Note: the PDK is modified. The flow below ran on IHP SG13G2 with a modified .lib file, in which the cells' delays, pin capacitances and power were randomly rescaled. The results are therefore not those of the original IHP SG13G2. The other PDK files (.lef, .gds, wire RC) are unchanged.

<file path="src/rtl/serial_subtractor_pkg.sv">
// Shared types for the bit-serial subtractor.
// Holds the FSM state encoding and the bit-counter width helper.
package serial_subtractor_pkg;

    typedef enum logic [1:0] {
        IDLE  = 2'd0,
        SHIFT = 2'd1,
        DONE  = 2'd2
    } state_e;

    // Bit counter width: $clog2(W), never narrower than one bit.
    function automatic int cnt_width(input int w);
        return (w > 1) ? $clog2(w) : 1;
    endfunction

endpackage

</file>
<file path="src/rtl/serial_subtractor_full_subtractor.sv">
// One-bit full subtractor: d = x - y - bin.
// Ports: x_i, y_i, bin_i in; d_o difference, bout_o borrow out.
module full_subtractor (
    input  logic x_i,
    input  logic y_i,
    input  logic bin_i,
    output logic d_o,
    output logic bout_o
);

    assign d_o    = x_i ^ y_i ^ bin_i;
    assign bout_o = (~x_i & y_i) | (~(x_i ^ y_i) & bin_i);

endmodule

</file>
<file path="src/rtl/serial_subtractor.sv">
// Bit-serial W-bit subtractor, LSB first, start/done handshake.
// Ports: clk, rst (async high), start, a, b, bin in;
//        busy, done, diff, bout out (all registered).
module serial_subtractor
    import serial_subtractor_pkg::*;
#(
    parameter int W = 4
) (
    input  logic         clk,
    input  logic         rst,
    input  logic         start,
    input  logic [W-1:0] a,
    input  logic [W-1:0] b,
    input  logic         bin,
    output logic         busy,
    output logic         done,
    output logic [W-1:0] diff,
    output logic         bout
);

    localparam int CW = cnt_width(W);
    localparam logic [CW-1:0] LAST = CW'(W - 1);

    state_e         state_q, state_d;
    logic [W-1:0]   a_q, a_d;
    logic [W-1:0]   b_q, b_d;
    logic           br_q, br_d;
    logic [CW-1:0]  cnt_q, cnt_d;
    logic [W-1:0]   res_q, res_d;
    logic           busy_q, busy_d;
    logic           done_q, done_d;
    logic [W-1:0]   diff_q, diff_d;
    logic           bout_q, bout_d;

    logic           fs_d;
    logic           fs_b;
    logic [W-1:0]   res_sh;

    full_subtractor u_fs (
        .x_i    (a_q[0]),
        .y_i    (b_q[0]),
        .bin_i  (br_q),
        .d_o    (fs_d),
        .bout_o (fs_b)
    );

    // New bit enters at the MSB; written with shifts so W=1 works.
    assign res_sh = (res_q >> 1) | (W'(fs_d) << (W - 1));

    always_ff @(posedge clk or posedge rst) begin
        if (rst) begin
            state_q <= IDLE;
            a_q     <= '0;
            b_q     <= '0;
            br_q    <= 1'b0;
            cnt_q   <= '0;
            res_q   <= '0;
            busy_q  <= 1'b0;
            done_q  <= 1'b0;
            diff_q  <= '0;
            bout_q  <= 1'b0;
        end else begin
            state_q <= state_d;
            a_q     <= a_d;
            b_q     <= b_d;
            br_q    <= br_d;
            cnt_q   <= cnt_d;
            res_q   <= res_d;
            busy_q  <= busy_d;
            done_q  <= done_d;
            diff_q  <= diff_d;
            bout_q  <= bout_d;
        end
    end

    always_comb begin
        state_d = state_q;
        a_d     = a_q;
        b_d     = b_q;
        br_d    = br_q;
        cnt_d   = cnt_q;
        res_d   = res_q;
        busy_d  = busy_q;
        done_d  = 1'b0;
        diff_d  = diff_q;
        bout_d  = bout_q;

        unique case (state_q)
            IDLE: begin
                if (start) begin
                    a_d     = a;
                    b_d     = b;
                    br_d    = bin;
                    cnt_d   = '0;
                    res_d   = '0;
                    busy_d  = 1'b1;
                    state_d = SHIFT;
                end
            end
            SHIFT: begin
                a_d   = a_q >> 1;
                b_d   = b_q >> 1;
                br_d  = fs_b;
                res_d = res_sh;
                cnt_d = cnt_q + CW'(1);
                // Publish only on the last bit so diff/bout stay frozen.
                if (cnt_q == LAST) begin
                    diff_d  = res_sh;
                    bout_d  = fs_b;
                    busy_d  = 1'b0;
                    done_d  = 1'b1;
                    state_d = DONE;
                end
            end
            DONE: begin
                state_d = IDLE;
            end
            default: begin
                state_d = IDLE;
                busy_d  = 1'b0;
            end
        endcase
    end

    assign busy = busy_q;
    assign done = done_q;
    assign diff = diff_q;
    assign bout = bout_q;

endmodule

</file>
<file path="config.mk">
export PLATFORM = ihp-sg13g2
export DESIGN_NAME = serial_subtractor
export DESIGN_NICKNAME = d
export VERILOG_FILES = /design/src/rtl/serial_subtractor_pkg.sv /design/src/rtl/serial_subtractor_full_subtractor.sv /design/src/rtl/serial_subtractor.sv
export SDC_FILE = /design/constraint.sdc
export NUM_CORES = 1
export LEC_CHECK = 0
export BUFFER_PORTS_ARGS = -buffer_cell sg13g2_buf_4
export CAP_MARGIN = 20
export CORE_AREA = 22 22 85 88
export CTS_BUF_LIST = sg13g2_buf_2 sg13g2_buf_4 sg13g2_buf_8
export CTS_CLUSTER_SIZE = 6
export DETAILED_ROUTE_END_ITERATION = 7
export DIE_AREA = 0 0 107 110
export HOLD_SLACK_MARGIN = 0.05
export LIB_FILES = /design/modified/sg13g2_stdcell_typ_1p20V_25C.lib
export PLACE_DENSITY = 0.72
export SLEW_MARGIN = 10
export SYNTH_ARGS = -nofsm -noshare
export SYNTH_HDL_FRONTEND = slang
export SYNTH_SLANG_ARGS = --single-unit
</file>
<file path="constraint.sdc">
create_clock -name clk -period 1.8 [get_ports clk]
set_input_delay 0.18 -clock clk [delete_from_list [all_inputs] [get_ports clk]]
set_output_delay 0.18 -clock clk [all_outputs]
set_load 0.02 [all_outputs]
</file>
<file path="ihp-sg13g2_excerpts/config.mk">
# From ihp-sg13g2/config.mk (excerpt)
# A value set with ?= is a default, which the design's own settings replace.
export DONT_USE_CELLS += \
sg13g2_lgcp_1 \
sg13g2_sighold \
sg13g2_slgcp_1 \
sg13g2_dfrbp_2
export IO_PLACER_V ?= Metal2
export IO_PLACER_H ?= Metal3
export MIN_ROUTING_LAYER    ?= Metal2
export MAX_ROUTING_LAYER    ?= Metal5
</file>
<file path="ihp-sg13g2_excerpts/tech.lef">
# From ihp-sg13g2/lef/sg13g2_tech.lef (excerpt)
LAYER Metal2
  TYPE ROUTING ;
  DIRECTION VERTICAL ;
  PITCH 0.48 ;
  WIDTH 0.20 ;
END Metal2
LAYER Metal3
  TYPE ROUTING ;
  DIRECTION HORIZONTAL ;
  PITCH 0.42 ;
  WIDTH 0.20 ;
END Metal3
LAYER Metal4
  TYPE ROUTING ;
  DIRECTION VERTICAL ;
  PITCH 0.48 ;
  WIDTH 0.20 ;
END Metal4
LAYER Metal5
  TYPE ROUTING ;
  DIRECTION HORIZONTAL ;
  PITCH 0.42 ;
  WIDTH 0.20 ;
END Metal5
# From ihp-sg13g2/lef/sg13g2_stdcell.lef (excerpt)
SITE CoreSite
  CLASS CORE ;
  SIZE 0.48 BY 3.78 ;
END CoreSite
</file>
<file path="ihp-sg13g2_excerpts/setRC.tcl">
# From ihp-sg13g2/setRC.tcl (excerpt)
# kohm/um and pF/um, for estimates until the routed wires are extracted.
set_layer_rc -layer Metal2 -resistance 2.53519E-03 -capacitance 1.69121E-04
set_layer_rc -layer Metal3 -resistance 1.54329E-03 -capacitance 1.82832E-04
set_layer_rc -layer Metal4 -resistance 6.31424E-04 -capacitance 1.66454E-04
set_layer_rc -layer Metal5 -resistance 6.84051E-04 -capacitance 8.57431E-05
set_wire_rc -signal -resistance 2.07259E-03 -capacitance 1.73072E-04
set_wire_rc -clock -resistance 2.48603E-03 -capacitance 1.44812E-04
</file>
<file path="ihp-sg13g2_excerpts/modified/cells.lib">
/* modified .lib (not the original values) */
/* Excerpt of the modified library that the flow read. It holds, for a selection of cell families,
   the type with the most total area after synthesis of run 1. Some cells of the worst setup path
   after layout of run 1 are included. Some of that path's arcs have their delay table, with only
   the index points near the path's slews and loads. Where several tables fit an arc's edges, the
   slowest sets its delay; tables that set no delay on this path are left out. The other tables are
   samples, cut to their first index points. Everything else is left out. */
/* /design/modified/sg13g2_stdcell_typ_1p20V_25C.lib (modified) */
library (sg13g2_stdcell_typ_1p20V_25C) {
  delay_model : table_lookup;
  capacitive_load_unit (1,pf);
  leakage_power_unit : "1pW";
  time_unit : "1ns";
  voltage_unit : "1V";
  nom_voltage : 1.2;
  power_lut_template (POWER_7x7ds1) {
    variable_1 : input_transition_time;
    variable_2 : total_output_net_capacitance;
  }
  lu_table_template (TIMING_DELAY_7x7ds1) {
    variable_1 : input_net_transition;
    variable_2 : total_output_net_capacitance;
  }
  power_lut_template (passive_POWER_7x1ds1) {
    variable_1 : input_transition_time;
  }
  cell (sg13g2_a22oi_1) {
    area : 10.8486;
    cell_leakage_power : 120.813;
    pin (Y) {
      direction : "output";
      function : "!((A1*A2)+(B1*B2))";
      max_capacitance : 0.3;
      timing () {
        related_pin : "A1";
        timing_sense : negative_unate;
        timing_type : combinational;
        cell_rise (TIMING_DELAY_7x7ds1) {
          index_1 ("0.0186, 0.0966, 0.174");
          index_2 ("0.001, 0.0234");
          values ( \
            "0.0903058, 0.309868", \
            "0.136987, 0.36549", \
            "0.164746, 0.411787" \
          );
        }
      }
    }
    pin (A1) {
      direction : "input";
      capacitance : 0.00425195;
    }
    pin (A2) {
      direction : "input";
      capacitance : 0.0042411;
    }
    pin (B1) {
      direction : "input";
      capacitance : 0.00416188;
    }
    pin (B2) {
      direction : "input";
      capacitance : 0.00413108;
    }
  }
  cell (sg13g2_and2_1) {
    area : 9.072;
    cell_leakage_power : 83.9421;
    pin (X) {
      direction : "output";
      function : "(A*B)";
      max_capacitance : 0.3;
      timing () {
        related_pin : "A";
        timing_sense : positive_unate;
        timing_type : combinational;
        cell_rise (TIMING_DELAY_7x7ds1) {
          index_1 ("0.0186, 0.0966");
          index_2 ("0.001, 0.0234, 0.039");
          values ( \
            "0.0941424, 0.191816, 0.253875", \
            "0.139852, 0.238908, 0.300858" \
          );
        }
      }
    }
    pin (A) {
      direction : "input";
      capacitance : 0.0033816;
    }
    pin (B) {
      direction : "input";
      capacitance : 0.00337304;
    }
  }
  cell (sg13g2_buf_1) {
    area : 7.2576;
    cell_leakage_power : 122.452;
    pin (X) {
      direction : "output";
      function : "A";
      max_capacitance : 0.3;
      timing () {
        related_pin : "A";
        timing_sense : positive_unate;
        timing_type : combinational;
        cell_rise (TIMING_DELAY_7x7ds1) {
          index_1 ("0.0186, 0.0966");
          index_2 ("0.001, 0.0234, 0.039");
          values ( \
            "0.0586471, 0.136072, 0.187491", \
            "0.0979097, 0.176089, 0.227592" \
          );
        }
      }
    }
    pin (A) {
      direction : "input";
      capacitance : 0.00244446;
    }
  }
  cell (sg13g2_dfrbpq_1) {
    area : 48.9888;
    cell_leakage_power : 336.941;
    pin (Q) {
      direction : "output";
      function : "IQ";
      max_capacitance : 0.3;
      timing () {
        related_pin : "CLK";
        timing_sense : non_unate;
        timing_type : rising_edge;
        cell_rise (TIMING_DELAY_7x7ds1) {
          index_1 ("0.0186, 0.0966");
          index_2 ("0.001, 0.0234, 0.039");
          values ( \
            "0.239157, 0.338981, 0.405254", \
            "0.296641, 0.397344, 0.463795" \
          );
        }
      }
    }
    pin (CLK) {
      direction : "input";
      capacitance : 0.00290816;
      internal_power () {
        rise_power (passive_POWER_7x1ds1) {
          index_1 ("0.0186, 0.0966, 0.174");
          values ( \
            "0.00894791, 0.00863501, 0.00865639" \
          );
        }
      }
    }
    pin (D) {
      direction : "input";
      capacitance : 0.0014906;
    }
    pin (RESET_B) {
      direction : "input";
      capacitance : 0.00534099;
    }
    ff (IQ,IQN) {
      clear : "RESET_B'";
      clocked_on : "CLK";
      next_state : "D";
    }
  }
  cell (sg13g2_inv_1) {
    area : 5.4432;
    cell_leakage_power : 37.1719;
    pin (Y) {
      direction : "output";
      function : "!(A)";
      max_capacitance : 0.3;
    }
    pin (A) {
      direction : "input";
      capacitance : 0.00260938;
    }
  }
  cell (sg13g2_inv_4) {
    area : 10.8864;
    pin (Y) {
      direction : "output";
      function : "!(A)";
      max_capacitance : 1.2;
      timing () {
        related_pin : "A";
        timing_sense : negative_unate;
        timing_type : combinational;
        cell_rise (TIMING_DELAY_7x7ds1) {
          index_1 ("0.0966, 0.174, 0.3294");
          index_2 ("0.001, 0.0936");
          values ( \
            "0.0509482, 0.207991", \
            "0.0622723, 0.262958", \
            "0.0753654, 0.347997" \
          );
        }
      }
    }
    pin (A) {
      direction : "input";
      capacitance : 0.0102112;
    }
  }
  cell (sg13g2_mux2_1) {
    area : 18.144;
    cell_leakage_power : 160.12;
    pin (X) {
      direction : "output";
      function : "(!S*A0)+(S*A1)";
      max_capacitance : 0.3;
      timing () {
        related_pin : "S";
        timing_sense : negative_unate;
        timing_type : combinational;
        when : "(A0 * !A1)";
        cell_fall (TIMING_DELAY_7x7ds1) {
          index_1 ("0.0186, 0.0966");
          index_2 ("0.001, 0.0234, 0.039");
          values ( \
            "0.199594, 0.294745, 0.346768", \
            "0.247668, 0.342716, 0.394914" \
          );
        }
      }
      internal_power () {
        related_pin : "S";
        rise_power (POWER_7x7ds1) {
          index_1 ("0.0186, 0.0966");
          index_2 ("0.001, 0.0234, 0.039");
          values ( \
            "0.00717065, 0.00747132, 0.00749305", \
            "0.00709849, 0.00738392, 0.00743005" \
          );
        }
      }
    }
    pin (A0) {
      direction : "input";
      capacitance : 0.00361472;
    }
    pin (A1) {
      direction : "input";
      capacitance : 0.00374999;
    }
    pin (S) {
      direction : "input";
      capacitance : 0.0065654;
    }
  }
  cell (sg13g2_nand2_1) {
    area : 7.2576;
    cell_leakage_power : 64.9965;
    pin (Y) {
      direction : "output";
      function : "!(A*B)";
      max_capacitance : 0.3;
    }
    pin (A) {
      direction : "input";
      capacitance : 0.00346312;
    }
    pin (B) {
      direction : "input";
      capacitance : 0.00357374;
    }
  }
  cell (sg13g2_nand2_2) {
    area : 10.8864;
    pin (Y) {
      direction : "output";
      function : "!(A*B)";
      max_capacitance : 0.6;
      timing () {
        related_pin : "B";
        timing_sense : negative_unate;
        timing_type : combinational;
        cell_fall (TIMING_DELAY_7x7ds1) {
          index_1 ("0.0966, 0.174, 0.3294");
          index_2 ("0.001, 0.0468");
          values ( \
            "0.0900481, 0.26714", \
            "0.11104, 0.316674", \
            "0.137277, 0.397997" \
          );
        }
      }
    }
    pin (A) {
      direction : "input";
      capacitance : 0.00670994;
    }
    pin (B) {
      direction : "input";
      capacitance : 0.00685576;
    }
  }
  cell (sg13g2_nor2b_1) {
    area : 9.072;
    cell_leakage_power : 144.586;
    pin (Y) {
      direction : "output";
      function : "!(A+!B_N)";
      max_capacitance : 0.3;
    }
    pin (A) {
      direction : "input";
      capacitance : 0.00324506;
    }
    pin (B_N) {
      direction : "input";
      capacitance : 0.00251518;
    }
  }
  cell (sg13g2_nor2b_2) {
    area : 12.7008;
    pin (Y) {
      direction : "output";
      function : "!(A+!B_N)";
      max_capacitance : 0.6;
      timing () {
        related_pin : "B_N";
        timing_sense : positive_unate;
        timing_type : combinational;
        cell_rise (TIMING_DELAY_7x7ds1) {
          index_1 ("0.0966, 0.174");
          index_2 ("0.001, 0.0468");
          values ( \
            "0.146896, 0.31768", \
            "0.178706, 0.350489" \
          );
        }
      }
    }
    pin (A) {
      direction : "input";
      capacitance : 0.00629553;
    }
    pin (B_N) {
      direction : "input";
      capacitance : 0.00297532;
    }
  }
  cell (sg13g2_o21ai_1) {
    area : 9.072;
    cell_leakage_power : 112.71;
    pin (Y) {
      direction : "output";
      function : "!((A1+A2)*B1)";
      max_capacitance : 0.3;
      timing () {
        related_pin : "A1";
        timing_sense : negative_unate;
        timing_type : combinational;
        cell_rise (TIMING_DELAY_7x7ds1) {
          index_1 ("0.0186, 0.0966, 0.174");
          index_2 ("0.001, 0.0234");
          values ( \
            "0.113631, 0.380166", \
            "0.162092, 0.435254", \
            "0.193603, 0.4824" \
          );
        }
      }
      internal_power () {
        related_pin : "B1";
        rise_power (POWER_7x7ds1) {
          index_1 ("0.0186, 0.0966, 0.174");
          index_2 ("0.001, 0.0234");
          values ( \
            "0.00195054, 0.00254204", \
            "0.0017739, 0.00227019", \
            "0.00194467, 0.00210359" \
          );
        }
      }
    }
    pin (A1) {
      direction : "input";
      capacitance : 0.00313554;
    }
    pin (A2) {
      direction : "input";
      capacitance : 0.00310676;
    }
    pin (B1) {
      direction : "input";
      capacitance : 0.00298496;
    }
  }
  cell (sg13g2_or2_1) {
    area : 9.072;
    cell_leakage_power : 116.044;
    pin (X) {
      direction : "output";
      function : "(A+B)";
      max_capacitance : 0.3;
      timing () {
        related_pin : "A";
        timing_sense : positive_unate;
        timing_type : combinational;
        cell_rise (TIMING_DELAY_7x7ds1) {
          index_1 ("0.0186, 0.0966");
          index_2 ("0.001, 0.0234, 0.039");
          values ( \
            "0.076095, 0.16516, 0.223795", \
            "0.126266, 0.216038, 0.274744" \
          );
        }
      }
    }
    pin (A) {
      direction : "input";
      capacitance : 0.00274031;
    }
    pin (B) {
      direction : "input";
      capacitance : 0.0025498;
    }
  }
  cell (sg13g2_xnor2_1) {
    area : 14.5152;
    cell_leakage_power : 118.808;
    pin (Y) {
      direction : "output";
      function : "!(A^B)";
      max_capacitance : 0.3;
      timing () {
        related_pin : "A";
        timing_sense : non_unate;
        timing_type : combinational;
        cell_rise (TIMING_DELAY_7x7ds1) {
          index_1 ("0.0186, 0.0966");
          index_2 ("0.001, 0.0234, 0.039");
          values ( \
            "0.0739787, 0.253524, 0.375832", \
            "0.111435, 0.297273, 0.420075" \
          );
        }
      }
    }
    pin (A) {
      direction : "input";
      capacitance : 0.00584666;
    }
    pin (B) {
      direction : "input";
      capacitance : 0.00529184;
    }
  }
}
</file>
# results with the modified .lib
# --- Word level (Yosys, flattened, before mapping) ---
# Index checks and enable logic that the tools add are counted.
classes:
  eq_ne: 5
  n_mux: 18
  add_sub_neg: 1
  n_bitwise: 9
  n_reduce_logical: 6
ops:
  columns: ["operator", "count"]
  rows:
  - ["4-bit one-hot mux with 2 select lines", 3]
  - ["4-bit two-way mux", 3]
  - ["2-bit one-hot mux with 2 select lines", 2]
  - ["2-bit two-way mux", 3]
  - ["2-bit AND reduction", 3]
  - ["1-bit two-way mux", 5]
  - ["2-bit equality test (second input constant)", 2]
  - ["2-bit inequality test (second input constant)", 2]
  - ["3-bit by 4-bit OR with 4-bit output", 1]
  - ["1-bit NOT", 3]
  - ["1-bit one-hot mux with 3 select lines", 1]
  - ["3-bit AND reduction", 1]
  - ["2-bit by 1-bit adder with 2-bit output (second input constant)", 1]
  - ["1-bit AND", 2]
  - ["2-bit by 1-bit equality test with 1-bit output (second input constant)", 1]
  - ["2-bit logical NOT", 1]
  - ["1-bit one-hot mux with 2 select lines", 1]
  - ["2-bit nonzero test", 1]
  - ["1-bit bitwise XOR", 2]
  - ["1-bit OR", 1]
word_totals:
  regBits: 24
  input_bits: 12
  out_inout_bits: 7
  word_cells: 49

# --- Logic depth before layout (Yosys ltp) ---
# Gate-level depths: netlist of run 1.
depth:
  ltp_word: 5
  mapped_depth: 5
  mapped_depth_nobuf: 4

# --- By module ---
# From an unflattened synthesis of run 1, not the netlist that was laid out.
unflattened:
  cells_unflattened: 103
  hier_area_um2: 1924.5
by_module_without_submodules:
  columns: ["mod", "cells_each", "instances", "area_each_um2"]
  rows:
  - ["serial_subtractor", 98, 1, 1871.9]
  - ["full_subtractor", 5, 1, 52.6]

# --- Worst setup path before layout of run 1 ---
# Ideal clock, no wire load.
synth_timing:
  path_type: "flip-flop to flip-flop"
  startpoint: "register state_q[0]"
  endpoint: "register diff_q[2], in the netlist diff[2]"
  setup_slack_ns: 0.502
  arrival_ns: 1.102
  n_path_buf: 1
  path_stages_with_launch: 6
  required_ns: 1.604
  cell_sequence: "dfrbpq_1 buf_8 nor2b_2 nand2_2 inv_4 mux2_1"
synth_via:
  elab_chain_cells: 2
synth_lines:
  columns: ["item", "line_no", "text"]
  rows:
  - ["start: declaration", "serial_subtractor.sv:24", "state_e state_q, state_d;"]
  - ["start signal: assignment", "serial_subtractor.sv:63", "state_q <= state_d;"]
  - ["2-bit by 1-bit equality test with 1-bit output", "serial_subtractor.sv:88", "unique case (state_q)"]
  - ["2-bit AND reduction (no source line)", null, null]
  - ["end signal: assignment", "serial_subtractor.sv:71", "diff_q <= diff_d;"]
  - ["end: declaration", "serial_subtractor.sv:32", "logic [W-1:0] diff_q, diff_d;"]
# Every way passes these cells.
# A chain may end at the register's enable or synchronous reset.

# --- Final worst setup path of run 1 ---
# Ends and elaborated chain as after synthesis.

# --- The excerpt's cells in the synthesized netlist of run 1 ---
synth_cell_usage:
  columns: ["lib_cell", "count", "total_area_um2"]
  rows:
  - ["dfrbpq_1", 23, 1126.7]
  - ["o21ai_1", 23, 208.7]
  - ["mux2_1", 5, 90.7]
  - ["a22oi_1", 6, 65.1]
  - ["and2_1", 4, 36.3]
  - ["buf_1", 5, 36.3]
  - ["nor2b_1", 4, 36.3]
  - ["inv_1", 6, 32.7]
  - ["nand2_1", 4, 29.0]
  - ["xnor2_1", 2, 29.0]
  - ["or2_1", 2, 18.1]
  - ["nor2b_2", 1, 12.7]
  - ["inv_4", 1, 10.9]
  - ["nand2_2", 1, 10.9]
  - ["other types (8)", 13, 152.4]
  - ["total", 100, 1895.8]

# --- Slew, load and delay along the final worst setup path of run 1 ---
# Extracted parasitics: loads include the wires, and delays are computed at the effective capacitance, not at the whole load.
layout_launch:
  path_type: "flip-flop to flip-flop"
  launch_clk_at_ns: 0.2318
layout_path_arcs:
  columns: ["lib_cell", "arc", "edges", "input_wire_delay_ns", "input_slew_ns", "fanout", "load_cap_pF", "cell_delay_ns"]
  rows:
  - ["dfrbpq_1", "CLK->Q", "rise->rise", 0.0000, 0.0799, 6, 0.0229, 0.3825]
  - ["nor2b_2", "B_N->Y", "rise->rise", 0.0002, 0.1522, 5, 0.0299, 0.2779]
  - ["nand2_2", "B->Y", "rise->fall", 0.0001, 0.1933, 6, 0.0385, 0.2878]
  - ["inv_4", "A->Y", "fall->rise", 0.0005, 0.2288, 2, 0.0090, 0.0864]
  - ["mux2_1", "S->X", "rise->fall", 0.0000, 0.0768, 1, 0.0020, 0.2397]
layout_capture:
  arrival_ns: 1.5070
  required_ns: 1.8582
  setup_slack_ns: 0.3511

# results with the modified .lib
==> results of run 1 <==
## worst max-delay path, cell delays in order, from the launching register on
cell,delay (ps)
dfrbpq_1,380
nor2b_2,280
nand2_2,290
inv_4,90
mux2_1,240
## kinds of logic after synthesis
kind of cell              after synthesis  share of synthesized area, %
AOI/OAI and AO/OA                      35                          18.0
xor gates and xnor gates                2                          1.53
buffers and inverters                  13                          5.46
DFF                                    23                          59.4
muxes                                   5                          4.79
and+or+nand+nor                        22                          10.8
## cell usage in the layout (no fill, tap or decap)
cell and n:
buf_2 6, a21oi_1 3, nand2_1 4, xnor2_1 2
buf_4 18, and2_1 4, or2_1 2, nand2_2 1
a21o_1 2, dfrbpq_1 23, mux2_1 5, inv_1 6
inv_4 1, nor2b_2 1, nand2b_1 2, nand3b_1 2
nor2_1 1, buf_1 9, nor4_1 1, a221oi_1 1
nor2b_1 4, a22oi_1 6, o21ai_1 23
## layout make-up
cell class                 count  area [sq um]
inverter                       7          43.5
fill                         227          1820
clock buffer                   6          54.4
sequential                    23          1130
multi-input combinational     64           666
timing repair buffer          27           327
## metrics by stage
step	std cells	cell area, sq um	util [%]
global route	127	2220	54.9
global placement	121	2160	53.5
floorplan	100	1900	-
finish	127	2220	54.9
detailed placement	121	2160	53.5
CTS	127	2220	54.9
## cells in the mapped netlist
| cell | count |
|---|---|
| dfrbpq_1 | 23 |
| o21ai_1 | 23 |
| a22oi_1 | 6 |
| inv_1 | 6 |
| buf_1 | 5 |
| mux2_1 | 5 |
| and2_1 | 4 |
| nand2_1 | 4 |
| nor2b_1 | 4 |
| a21oi_1 | 3 |
| a21o_1 | 2 |
| nand2b_1 | 2 |
| nand3b_1 | 2 |
| or2_1 | 2 |
| xnor2_1 | 2 |
| a221oi_1 | 1 |
| buf_8 | 1 |
| inv_4 | 1 |
| nand2_2 | 1 |
| nor2_1 | 1 |
| nor2b_2 | 1 |
| nor4_1 | 1 |
## per-layer routing
metal	share of wire, %	global-route usage [%]	vias to the layer above
Metal4	0.32	0	0
Metal5	0	0	-
Metal1	-	-	421
Metal3	43	6.34	6
Metal2	56	10.4	326
## sequential cells by signal (all words and copies together), names as in the netlist
| name | count |
|---|---|
| res_q | 3 |
| cnt_q | 2 |
| a_q | 4 |
| diff | 4 |
| done | 1 |
| b_q | 4 |
| state_q | 2 |
| br_q | 1 |
| busy | 1 |
| bout | 1 |
## final timing paths
| path | from | endpoint | slack [ps] | cells after the start |
|---|---|---|---|---|
| max in group asynchronous | rst | done | 1140 | 3 |
| min in group asynchronous | rst | busy | 570 | 3 |
| worst min register to register | diff[2] | diff[2] | 520 | 1 |
| worst min-delay path | b[3] | b_q[3] | 190 | 3 |
| worst max-delay path | state_q[0] | diff[2] | 350 | 4 |
| worst max register to register | state_q[0] | diff[2] | 350 | 4 |
## power groups by stage
| stage | sequential, W | combinational [W] | clock (W) |
|---|---|---|---|
| floorplan | 0.000931 | 0.000379 | 0 |
| global placement | 0.000919 | 0.000557 | 0 |
| detailed placement | 0.000928 | 0.000566 | 0 |
| CTS | 0.000911 | 0.000574 | 0.000180 |
| global route | 0.000925 | 0.000632 | 0.000198 |
| finish | 0.000911 | 0.000568 | 0.000176 |
==> flow_summary.ini, run 1 <==
[yosys]
netlist.area_leader.share_pct = 59.4
syn-num-nets = 112
synthTopCellsByArea = dfrbpq_1 (59%), o21ai_1 (11%), mux2_1 (4.8%)
synth_area_sq_um = 1900
ys_seq_area_share_pct = 59.4
yosysWarnings = 1
yosys.area.top_type = dfrbpq_1
ys_seq_elements = 23
syn_inst = 100
syn_avg_cell_area_sq_um = 19.0
yosysUniqueCellTypes = 22

[cts]
post-cts-setup-buffers = 0
clockRootBuffer = buf_2
clockBufferDepth = 2
cts_sinks = 23
cts_tree = built
cts_made_buffers = 5
cts.clk_slew.worst_paths_ps = 90
post_cts_resize_count = 0
clkLatencyLatePin_ps = 240
htreeDepth = 2
hold_buffers = 0

[floorplanning]
core_sq_um = 4040
die_h_microns = 110
initial_core_util_pct = 46.9
tap_cells = 0
dieArea_sq_um = 11800
boundaryPins = 19
fp.dieW_microns = 107
rows = 17

[pwr]
p_total_w = 0.00165
pwr-share-comb_pct = 34.3
switchingPower_w = 0.000506
vdd_ir_drop_max_uv = 3710
leakagePower_nw = 93.2
powerDensity_nw_per_um2 = 746
swShare_pct = 30.6
seq_power_share_pct = 55.1
clock_power_share_pct = 10.6
power.internal_w = 0.00115

[timing]
finalCritPeriodShare_pct = 80.5
slew_headroom_pct = 85.2
skew_ps = 9.93
setup_viol = 0
final_hold_viol_count = 0
final.setup.tns_ps = 0
grt_setup_unrepaired = no
fmax_mhz = 690
worstMarginPinSlew_ps = 371
hold_ws_ps = 194
layout_setup_ws_ps = 351
slew_violations = 0
period_needed_ps = 1450
drv_fanout = 0

[layout]
nets = 140
antennaDiodeCount = 0
drive_gt1_share_pct = 21.3
area_growth_pct = 16.9

[route]
drc = 0
ant_nets = 0
via_per_inst = 5.93
wl_per_cell_microns = 24.9
drtIter0Drc = 34
vias = 753
route.metal3.wl_microns = 1370
firstDrtPassIters = 4
wirelength_microns = 3160
wl_metal2_microns = 1770
wl_metal4_microns = 10

[job]
maxCapViolations = 0

[placed_design]
dpl_worst_slack_ps = 389
place.detailed.hpwl_microns = 2440
gp_congestion = 0.483
portBuffers = 18

[global_routing]
grtUsageTotal_pct = 4.08
grt_max_degree = 9
antenna_found_initial = 0
grt_pass1_wl_microns = 5170
first_global_vias = 824
gr-total-overflow = 0

[worst_setup_path]
worstPathArrival_ps = 1510
startpoint_type = flop
worstPathRequired_ps = 1860
endpoint_kind = flop
crit_type = reg -> reg
cp_max_fo = 6

[hold_path]
hp-class = in -> reg

[status]
status = finished, final reports clean
(Power assumes the default switching activity.)
==> inputs of run 2 (changes only) <==
clock period = 1.34 ns   (was 1.8 ns; I/O delays follow)
# results with the modified .lib
==> flow_summary.ini, run 2 (synthesis results as in run 1) <==
[layout]
final_area_sq_um = 2380
drive_gt1_share_pct = 26.2
nets = 154
final_common_cell = o21ai_1
area_growth_pct = 25.3
antennaDiodeCount = 0
mostFrequentLayoutCells = o21ai_1 (23), dfrbpq_1 (21), buf_4 (19)

[placed_design]
placed_cell_area_sq_um = 2260
gp_congestion = 0.482
place.detailed.hpwl_microns = 2560
portBuffers = 18

[route]
wl_per_cell_microns = 22.9
route.metal3.wl_microns = 1380
ant_nets = 0
wirelength_microns = 3220
drc = 0
drtIter0Drc = 30
firstDrtPassIters = 3
wl_metal2_microns = 1790
vias = 827
via_per_inst = 5.87
wl_metal4_microns = 49

[global_routing]
antenna_found_initial = 0
grt_pass1_wl_microns = 5000
grt_max_degree = 9
gr-total-overflow = 0
first_global_vias = 832
grtUsageTotal_pct = 4.01

[worst_setup_path]
worstPathArrival_ps = 1250
startpoint_type = flop
crit_type = reg -> reg
slowest_delay_ps = 340
worst_r2r_path_depth = 4
slowest_stage = dfrbpq_2
cp.depth = 4
worstPathCellList = nor2b_1 -> buf_2 -> a21oi_1 -> o21ai_1
cpLargestDelayFamily = flip-flops
endpoint_kind = flop
worst-path-buf-inv = 1
cp_max_fo = 5
worstPathRequired_ps = 1330

[status]
status = finished, final reports clean

[hold_path]
hp-class = in -> reg
hold_depth = 3

[floorplanning]
rows = 17
die_h_microns = 110
dieArea_sq_um = 11800
core_sq_um = 4040
initial_core_util_pct = 46.9
boundaryPins = 19
fp.dieW_microns = 107
tap_cells = 0

[cts]
cts_tree = built
cts_made_buffers = 5
clockRootBuffer = buf_2
clkLatencyLatePin_ps = 240
cts.clk_slew.worst_paths_ps = 80
hold_buffers = 0
clockBufferDepth = 2
htreeDepth = 2
cts_sinks = 23

[pwr]
powerDensity_nw_per_um2 = 986
p_total_w = 0.00234
vdd_ir_drop_max_uv = 10100
leakagePower_nw = 88.3

[timing]
drv_fanout = 0
slew_headroom_pct = 90.3
period_needed_ps = 1260
final.setup.tns_ps = 0
finalCritPeriodShare_pct = 93.8
grt_setup_unrepaired = yes
slew_violations = 0
setup_viol = 0
final_hold_viol_count = 0
skew_ps = 9.29
fmax_mhz = 796
worstMarginPinSlew_ps = 244

[job]
maxCapViolations = 0
run 2: path summary, 6_finish.rpt:
check                      slack, ps          to  startpoint
min reg2reg                      520     diff[1]     diff[1]
min                              140      b_q[3]        b[3]
min in group asynchronous        400  state_q[0]         rst
max reg2reg                       80        busy  state_q[0]
max in group asynchronous        640        done         rst
max                               80        busy  state_q[0]
run 2: through the flow:
step / hold WS (ps) / std cells / setup slack [ps] / util, %
after global placement: 401 / 129 / 82.4 / 55.9
after detailed placement: 403 / 129 / 5.39 / 55.9
after floorplan: 312 / 100 / 41.9 / -
after global routing: 130 / 141 / -7.03 / 58.8
after CTS: 126 / 135 / 40.0 / 57.3
final: 140 / 141 / 83.2 / 58.8
run 2: layer usage:
layer   part of all wire [%]  global-route usage, %
Metal5                     0                      0
Metal4                   1.5                      0
Metal3                    43                   6.37
Metal2                    56                   10.0
run 2: cell type report:
type	count	area [sq um]
clock buffers	6	54.4
fillers	221	1670
inverters	7	43.5
multi-input cells	64	671
flip-flops and latches	23	1130
repair buffers	41	475
run 2: timing repair:
item | 4_1_cts | 5_1_grt
pin swaps | 0 | 3
setup buffers | 0 | 6
setup endpoints to repair | 6 | 8
resized for setup | 2 | 3
run 2: power by group:
part	internal (W)	switching (W)
combinational	0.000469	0.000443
sequential	0.00108	0.000120
clock	0.0000946	0.000133
run 2: tightest hold or removal path, delay by kind of cell:
family | cells | cell delay, ps
buffers and inverters | 1 | 70
and+or+nand+nor | 2 | 130
==> inputs of run 3 (changes only) <==
ABC_AREA = 1   (was not set)
PLACE_DENSITY = 0.73   (was 0.72)
# results with the modified .lib
==> flow_summary.ini, run 3 <==
[worst_setup_path]
r2r-start = state_q[1]
worstPathCellList = buf_8 -> nor2b_2 -> buf_2 -> buf_8 -> nor2b_1 -> a21oi_2 -> a21oi_1
path_common_cell = buf_8
worstPathRequired_ps = 1400
reg2reg_slack_ps = -10
cp_max_fo = 7
worst-path-buf-inv = 3
worstPathArrival_ps = 1410
worst_r2r_path_depth = 7
crit_type = reg -> reg
cpLargestDelayFamily = buffers and inverters
endpoint_kind = flop
r2r_end = a_q[1]
startpoint_type = flop
slowest_stage = dfrbpq_2
slowest_delay_ps = 350

[yosys]
syn_inst = 119
synthTopCellsByArea = dfrbpq_1 (58%), a21oi_1 (8.4%), nor2_1 (6.7%)
ys_seq_elements = 23
netlist.area_leader.share_pct = 58.2
yosys-top-cells-count = dfrbpq_1 (23), inv_1 (22), a21oi_1 (18), nor2_1 (18), nor2b_1 (11)
syn-num-nets = 131
synth_most_common_cell = dfrbpq_1
yosysUniqueCellTypes = 16
synth-main-ff-cell = dfrbpq_1
yosysWarnings = 1
yosys.area.top_type = dfrbpq_1
syn_avg_cell_area_sq_um = 16.3
synth_area_sq_um = 1940
ys_seq_area_share_pct = 58.2

[pwr]
vdd_ir_drop_max_uv = 7450
p_total_w = 0.00273
powerDensity_nw_per_um2 = 1080
leakagePower_nw = 86.5

[layout]
antennaDiodeCount = 0
post-route-util_pct = 62.6
final_common_cell = inv_1
instances_no_fill = 159
mostFrequentLayoutCells = inv_1 (21), dfrbpq_1 (20), buf_4 (18)
seqCellArea_sq_um = 1130
multiInputGateArea_sq_um = 695
drive_gt1_share_pct = 37.1
nets = 172
area_growth_pct = 30.7
nFillCells = 215

[status]
status = finished with violations
violations = setup timing

[hold_path]
hp-class = in -> reg
hp-start = a[3]
min_to = a_q[3]
hold_depth = 3

[timing]
final_hold_viol_count = 0
fmax_mhz = 740
finalCritPeriodShare_pct = 101
skew_ps = 13.0
drv_fanout = 0
worstMarginPinSlew_ps = 392
final.setup.tns_ps = -11.5
setup_viol = 1
layout_setup_ws_ps = -11.5
grt_setup_unrepaired = yes
slew_headroom_pct = 84.4
hold_ws_ps = 139
period_needed_ps = 1350
slew_violations = 0

[route]
firstDrtPassIters = 4
wl_metal2_microns = 2070
wirelength_microns = 3310
drc = 0
vias = 845
wl_per_cell_microns = 20.8
via_per_inst = 5.31
wl_metal4_microns = 37
route.metal3.wl_microns = 1200
drtIter0Drc = 20
ant_nets = 0

[cts]
cts_sinks = 23
cts_made_buffers = 5
clkLatencyLatePin_ps = 240
cts_tree = built
clockBufferDepth = 2
htreeDepth = 2
clockRootBuffer = buf_2
cts.clk_slew.worst_paths_ps = 90
hold_buffers = 0

[global_routing]
antenna_found_initial = 0
grt_max_degree = 9
grt_pass1_wl_microns = 5130
grtUsageTotal_pct = 4.08
gr-total-overflow = 0
first_global_vias = 885

[placed_design]
place.detailed.hpwl_microns = 2430
dp.cells = 148
gp_congestion = 0.453
portBuffers = 18

[floorplanning]
fp.dieW_microns = 107
die_h_microns = 110
initial_core_util_pct = 47.9
rows = 17
core_sq_um = 4040
tap_cells = 0
boundaryPins = 19
dieArea_sq_um = 11800

[job]
maxCapViolations = 0
[run 3: cell types whose count changed in the layout (fill, tap and decap cells not counted), moves of 6 or more]
cell,change
a21oi_1,+9
a21oi_2,+6
buf_1,-7
inv_1,+15
nor2_1,+16
nor2b_2,+7
o21ai_1,-17
[run 3: report_power, final]
part           internal, W  switching [W]
Combinational     0.000638       0.000619
Clock            0.0000949       0.000145
Sequential         0.00110       0.000131
Total              0.00184       0.000895
[run 3: worst reg2reg max path, stage by stage (launching register included)]
cell and delay (ps):
dfrbpq_2 350, buf_8 120, nor2b_2 130, buf_2 150, buf_8 100, nor2b_1 60
a21oi_2 120, a21oi_1 150
[run 3: stage by stage]
stage          cell area [sq um]  setup WS (ps)
2_1_floorplan               1940           69.7
3_3_place_gp                2290           36.8
3_5_place_dp                2290          -68.2
4_1_cts                     2360          -37.2
5_1_grt                     2530           -119
6_report                    2530          -11.5
[run 3: cell families after synthesis]
| kind of cell | synth area share, % |
|---|---|
| mux | 0.937 |
| buf+inv | 9.65 |
| compound gates | 11.8 |
| simple gates | 17.9 |
| flops | 58.2 |
| xor+xnor | 1.50 |
[run 3: cell type report]
| cell class | count | share of cell area, % |
|---|---|---|
| sequential | 23 | 44.7 |
| inverter | 22 | 4.80 |
| timing repair buffer | 38 | 20.9 |
| multi-input combinational | 70 | 27.5 |
| clock buffer | 6 | 2.15 |
[run 3: timing repair]
item	in CTS	in global routing
resized for setup	4	26
setup endpoints to repair	6	20
setup buffers	0	5
pin swaps	0	4
[run 3: worst max-delay path by stage]
stage | endpoint | from | depth (start not counted)
after CTS | b_q[3] | state_q[0] | 4
final | a_q[1] | state_q[1] | 7
after global placement | b_q[2] | state_q[0] | 5
after global routing | br_q | state_q[1] | 8
after detailed placement | a_q[0] | state_q[0] | 5
after floorplan | diff[2] | state_q[0] | 5
[run 3: per-layer routing]
metal	share of wire, %	GRT usage (%)	vias to the layer above
Metal5	0	0	-
Metal4	1.1	0	0
Metal3	36	5.83	12
Metal2	63	11.1	370
Metal1	-	-	463
